[src/rtl/sprite_store_pkg.sv]
// sprite_store_pkg: default geometry and slot record for the per-line sprite store.
package sprite_store_pkg;
    localparam int SLOTS_DEF  = 10;
    localparam int IDX_W_DEF  = 6;
    localparam int LINE_W_DEF = 4;
    localparam int X_W_DEF    = 8;

    typedef struct packed {
        logic                  valid;
        logic [IDX_W_DEF-1:0]  idx;
        logic [LINE_W_DEF-1:0] line;
        logic [X_W_DEF-1:0]    x;
    } slot_t;
endpackage

[src/rtl/sprite_store_slot.sv]
// sprite_store_slot: one sprite entry (valid + idx/line/x) with its X comparator.
module sprite_store_slot
    import sprite_store_pkg::*;
#(
    parameter int IDX_W  = IDX_W_DEF,
    parameter int LINE_W = LINE_W_DEF,
    parameter int X_W    = X_W_DEF
) (
    input  logic              clk,
    input  logic              rst_n,
    input  logic              clear,
    input  logic              load,
    input  logic              kill,
    input  logic [IDX_W-1:0]  d_idx,
    input  logic [LINE_W-1:0] d_line,
    input  logic [X_W-1:0]    d_x,
    input  logic [X_W-1:0]    q_x,
    output logic              valid,
    output logic [IDX_W-1:0]  idx,
    output logic [LINE_W-1:0] line,
    output logic              match
);
    logic [X_W-1:0] x;

    always_ff @(posedge clk or negedge rst_n) begin
        if (!rst_n)
            valid <= 1'b0;
        else if (clear)
            valid <= 1'b0;
        else if (load)
            valid <= 1'b1;
        else if (kill)
            valid <= 1'b0;
    end

    // Payload needs no reset: it is only observed through a valid slot.
    always_ff @(posedge clk) begin
        if (load) begin
            idx  <= d_idx;
            line <= d_line;
            x    <= d_x;
        end
    end

    // A slot retiring this cycle must not answer this cycle's lookup.
    assign match = valid && !kill && (x == q_x);
endmodule

[src/rtl/sprite_store_n.sv]
// sprite_store_n: append-only per-line sprite store with registered X lookup.
// Optional sticky overflow flag enabled by defining SPRITE_STORE_OVF_EN.
module sprite_store_n
    import sprite_store_pkg::*;
#(
    parameter int SLOTS  = SLOTS_DEF,
    parameter int IDX_W  = IDX_W_DEF,
    parameter int LINE_W = LINE_W_DEF,
    parameter int X_W    = X_W_DEF,
    localparam int CW    = $clog2(SLOTS + 1),
    localparam int SW    = $clog2(SLOTS)
) (
    input  logic              clk,
    input  logic              rst_n,
    input  logic              clear,
    input  logic              wr_valid,
    input  logic [IDX_W-1:0]  wr_idx,
    input  logic [LINE_W-1:0] wr_line,
    input  logic [X_W-1:0]    wr_x,
    output logic              full,
    output logic [CW-1:0]     count,
    input  logic              q_valid,
    input  logic [X_W-1:0]    q_x,
    output logic              hit_valid,
    output logic [SW-1:0]     hit_slot,
    output logic [IDX_W-1:0]  hit_idx,
    output logic [LINE_W-1:0] hit_line,
    input  logic              consume,
    output logic              ovf
);
    logic              accept;
    logic [SLOTS-1:0]  valid, match;
    logic [IDX_W-1:0]  idx_a  [SLOTS];
    logic [LINE_W-1:0] line_a [SLOTS];
    logic              any;
    logic [SW-1:0]     sel;

    assign full   = (count == CW'(SLOTS));
    assign accept = wr_valid && !full && !clear;

    // The write pointer is the allocation count: slots fill in order and are never reused.
    genvar i;
    generate
        for (i = 0; i < SLOTS; i++) begin : g_slot
            sprite_store_slot #(.IDX_W(IDX_W), .LINE_W(LINE_W), .X_W(X_W)) u_slot (
                .clk   (clk),
                .rst_n (rst_n),
                .clear (clear),
                .load  (accept && (count == CW'(i))),
                .kill  (consume && hit_valid && (hit_slot == SW'(i))),
                .d_idx (wr_idx),
                .d_line(wr_line),
                .d_x   (wr_x),
                .q_x   (q_x),
                .valid (valid[i]),
                .idx   (idx_a[i]),
                .line  (line_a[i]),
                .match (match[i])
            );
        end
    endgenerate

    always_comb begin
        any = 1'b0;
        sel = '0;
        for (int s = SLOTS - 1; s >= 0; s--) begin
            if (q_valid && !clear && match[s]) begin
                any = 1'b1;
                sel = SW'(s);
            end
        end
    end

    always_ff @(posedge clk or negedge rst_n) begin
        if (!rst_n) begin
            count     <= '0;
            hit_valid <= 1'b0;
            hit_slot  <= '0;
            hit_idx   <= '0;
            hit_line  <= '0;
        end else begin
            count     <= clear ? '0 : (accept ? count + 1'b1 : count);
            hit_valid <= any;
            if (any) begin
                hit_slot <= sel;
                hit_idx  <= idx_a[sel];
                hit_line <= line_a[sel];
            end
        end
    end

`ifdef SPRITE_STORE_OVF_EN
    logic ovf_r;
    always_ff @(posedge clk or negedge rst_n) begin
        if (!rst_n)
            ovf_r <= 1'b0;
        else if (clear)
            ovf_r <= 1'b0;
        else if (wr_valid && full)
            ovf_r <= 1'b1;
    end
    assign ovf = ovf_r;
`else
    assign ovf = 1'b0;
`endif
endmodule

[config.mk]
export PLATFORM = asap7
export DESIGN_NAME = sprite_store_n
export DESIGN_NICKNAME = d
export VERILOG_FILES = /design/src/rtl/sprite_store_pkg.sv /design/src/rtl/sprite_store_slot.sv /design/src/rtl/sprite_store_n.sv
export SDC_FILE = /design/constraint.sdc
export NUM_CORES = 1
export LEC_CHECK = 0
export BUFFER_PORTS_ARGS = -buffer_cell BUFx2_ASAP7_75t_R
export CAP_MARGIN = 30
export CORE_ASPECT_RATIO = 1.75
export CORE_MARGIN = 1
export CORE_UTILIZATION = 40
export CORNER = TC
export DETAILED_ROUTE_END_ITERATION = 8
export GPL_TIMING_DRIVEN = 1
export SLEW_MARGIN = 0
export SYNTH_ARGS = -nofsm -noshare
export SYNTH_HDL_FRONTEND = slang
export SYNTH_SLANG_ARGS = --single-unit
export TNS_END_PERCENT = 5
[constraint.sdc]
# times in ps, capacitances in fF
create_clock -name clk -period 993 [get_ports clk]
set_clock_uncertainty 20 [all_clocks]
set_input_delay 99.3 -clock clk [delete_from_list [all_inputs] [get_ports clk]]
set_output_delay 99.3 -clock clk [all_outputs]
set_load 1 [all_outputs]
==> impl_results.md <==
* Status: completed
* Initial core utilization at 40.5%
* Slew @ Worst Pin at 202 ps
* Internal power at 0.000463 W
* Mapped cell area at 156 µm²
* Remaining antenna violation count after routing at 0
* Drt initial violations at 247
* Worst Path Max Fanout at 28
* Vias in the first global route at 9094
* Post-synth top area cell: DFFHQNx1
* Final #Nets at 1181
* FF/Latch Area at 63.5 µm²
* Maximum vdd drop at 0.00151 V
* Top cells by area, synth: DFFHQNx1, AO21x1, NOR2x1
* Fin crit period at 555 ps
* CTS tree: built
* Max-slew violations at 0
* Async set-reset flop share out of synthesis at 13.9%
* Peak Freq at 1800 MHz
* Drt wl/cell at 2.77 µm
* Mapped Avg Cell Area at 0.136 µm²
* Routed M2 length at 1260 µm
* Synth top area share at 33.7%
* Most used DFF post-synth: DFFHQNx1
* Filler cell count at 1928
* Die Width at 16.9 µm
* Setup bufs post-CTS at 0
* Hpwl dp at 2680 µm
* WP data required at 1049 ps
* Vias post-DR at 9988
* Top-Level Pins at 53
* NetSw at 0.000172 W
* YS warnings at 1
* Post-synth cell types at 47
* Layout area overhead at 5.11%
* Worst-Skew Late Latency at 81 ps
* Net Sw Frac at 27.1%
* Core area at 385 µm²
* Reg2reg setup slack at 438 ps
* Unrepaired setup endpoints after global routing: false
* Antenna Cells at 0
* First-pass GRT wire length at 5440 µm
* Clock power frac at 28.5%
* PostCTS Resize Cnt at 0
* Max-Cap Viols at 0
* Slew HR at 36.8%
* Final weighted congestion in routability-driven placement at 0.612
* CP Capture Type: flop
* Synth top cells by count: DFFHQNx1, AO21x1, NOR2x1, NAND2x1, BUFx2
* Pwr dens at 3880 nW/µm²
* Startpoint type of the worst setup path: flop
* Drt total wl at 3740 µm
* CTS clk-pin slew, worst paths at 17 ps
* DIE AREA at 476 µm²
* CTS H-tree lvls at 1
* Global-route usage over all layers at 9.34%
* Sequential share of power at 51.9%
* Final Non-Filler Cells at 1347
* Post-Synthesis Cells at 1143
* Input/output buffers at 51
* Synth Register Bits at 209
* Static leakage at 139 nW
* Clock Tree Root: BUFx8
* DR vias/cell at 7.41
* Sequential-to-total area share from yosys stat at 40.7%
* Setup CP Type: reg -> reg
* Combinational group share of total power at 19.6%
* CTS buffer count at 12
* Fin crit share at 55.9%
* Worst hold path class: in -> async
* Top Layer Used: M5
* Largest net degree at the start of global routing at 38
* Post-route DRC violation count at 0
* Hold_buf cts at 0
* Cells after DPL at 1327
* Cell Rows at 96
* Clock sinks at 209
* M3 wire len at 2200 µm
* DIE HEIGHT at 28.1 µm
* Final setup vio count at 0
* Data arrival time of the worst path at 612 ps
* Proportion of layout cells with a drive suffix above 1 at 24.7%
* Remaining Overflow, GRT at 0
* Fin. Hold Viols at 0
* Multi-input logic area at 81.9 µm²
* Cell with the most instances after synthesis: DFFHQNx1
* Total negative setup slack at 0 ps
* Pre-antenna DRT Iters at 4
* CTS max path bufs at 3
* WL M4 at 178 µm
[stage by stage]
| step | setup WS, ps | utilization [%] | total power (W) | hold WS, ps | area (µm²) |
|---|---|---|---|---|---|
| floorplan | 495 | - | 0.000445 | 43.4 | 157 |
| global placement | 382 | 41.3 | 0.000462 | 44.8 | 159 |
| detailed placement | 376 | 41.3 | 0.000462 | 44.8 | 159 |
| CTS | 447 | 42.6 | 0.000638 | 21.6 | 164 |
| global route | 421 | 42.6 | 0.000652 | 21.1 | 164 |
| finish | 438 | 42.6 | 0.000635 | 20.7 | 164 |
[worst max-delay path, cell delays in order (launching register included)]
cell	delay [ps]
DFFASRHQNx1	80
INVx2	19
AND4x1	53
AOI211x1	42
AND3x1	34
AO32x1	45
OR3x2	64
NAND2x2	68
AOI211x1	46
OA31x2	31
OA211x2	31
[power groups by stage]
stage	sequential (W)	combinational, W	clock (W)
after floorplan	0.000332	0.000113	0
after global placement	0.000339	0.000123	0
after detailed placement	0.000338	0.000124	0
after CTS	0.000331	0.000125	0.000183
after global routing	0.000332	0.000130	0.000189
final	0.000330	0.000124	0.000181
[cell type report]
cell class                      count  share of cell area [%]
Tie cell                           30                   0.801
Tap cell                          192                    3.42
Inverter                           48                    1.31
Sequential cell                   209                    38.7
Clock inverter                      3                   0.302
Clock buffer                       17                    2.64
Timing Repair Buffer               61                    2.80
Multi-Input combinational cell    787                    50.0
[cell usage in the layout (no fill, tap or decap), drive strengths merged, types with 2 or more instances in the layout]
| master | instances |
|---|---|
| DFFHQN | 180 |
| AO21 | 157 |
| NOR2 | 140 |
| NAND2 | 96 |
| BUF | 78 |
| OA21 | 67 |
| INV | 50 |
| AND3 | 49 |
| XOR2 | 43 |
| DFFASRHQN | 29 |
| TIEHI | 29 |
| OR3 | 26 |
| AND4 | 23 |
| OR2 | 20 |
| AND2 | 20 |
| XNOR2 | 20 |
| AOI211 | 16 |
| OA211 | 15 |
| AOI21 | 13 |
| AO221 | 12 |
| OR4 | 11 |
| OAI21 | 8 |
| OA31 | 8 |
| OR5 | 7 |
| AND5 | 7 |
| AO32 | 6 |
| AOI22 | 5 |
| OAI22 | 3 |
| OA22 | 3 |
| NAND3 | 2 |
| OA222 | 2 |
| OA33 | 2 |
| AO211 | 2 |
| NOR3 | 2 |
[final timing paths]
check / from / to / depth (start not counted)
worst max register to register: hit_valid / hit_line[0] / 10
worst max-delay path: hit_valid / hit_line[0] / 10
worst min-delay path: rst_n / count[3] / 1
max in group asynchronous: rst_n / hit_line[3] / 1
worst min register to register: g_slot[4].u_slot.line[2] / g_slot[4].u_slot.line[2] / 2
min in group clk: wr_valid / count[0] / 2
[routing by layer]
layer | vias to the layer above | global-route usage (%)
M6 | 0 | 0
M2 | 5659 | 17.8
M1 | 3870 | -
M7 | - | 0
M3 | 398 | 23.4
M4 | 61 | 0.912
M5 | 0 | 2.14
[cell families after synthesis]
kind of cell / synth area share, %
buffers and inverters: 6.69
xor gates and xnor gates: 6.55
other: 0.0561
DFF: 40.7
AOI/OAI and AO/OA: 22.3
and+or+nand+nor: 23.6
[registers in the layout, summed over array words and instances (netlist names)]
name and cells:
hit_valid 1, g_slot.u_slot.valid 10, g_slot.u_slot.line 40, hit_slot 4, hit_line 4, hit_idx 6
g_slot.u_slot.idx 60, g_slot.u_slot.x 80, count 4
(Power assumes the default switching activity.)
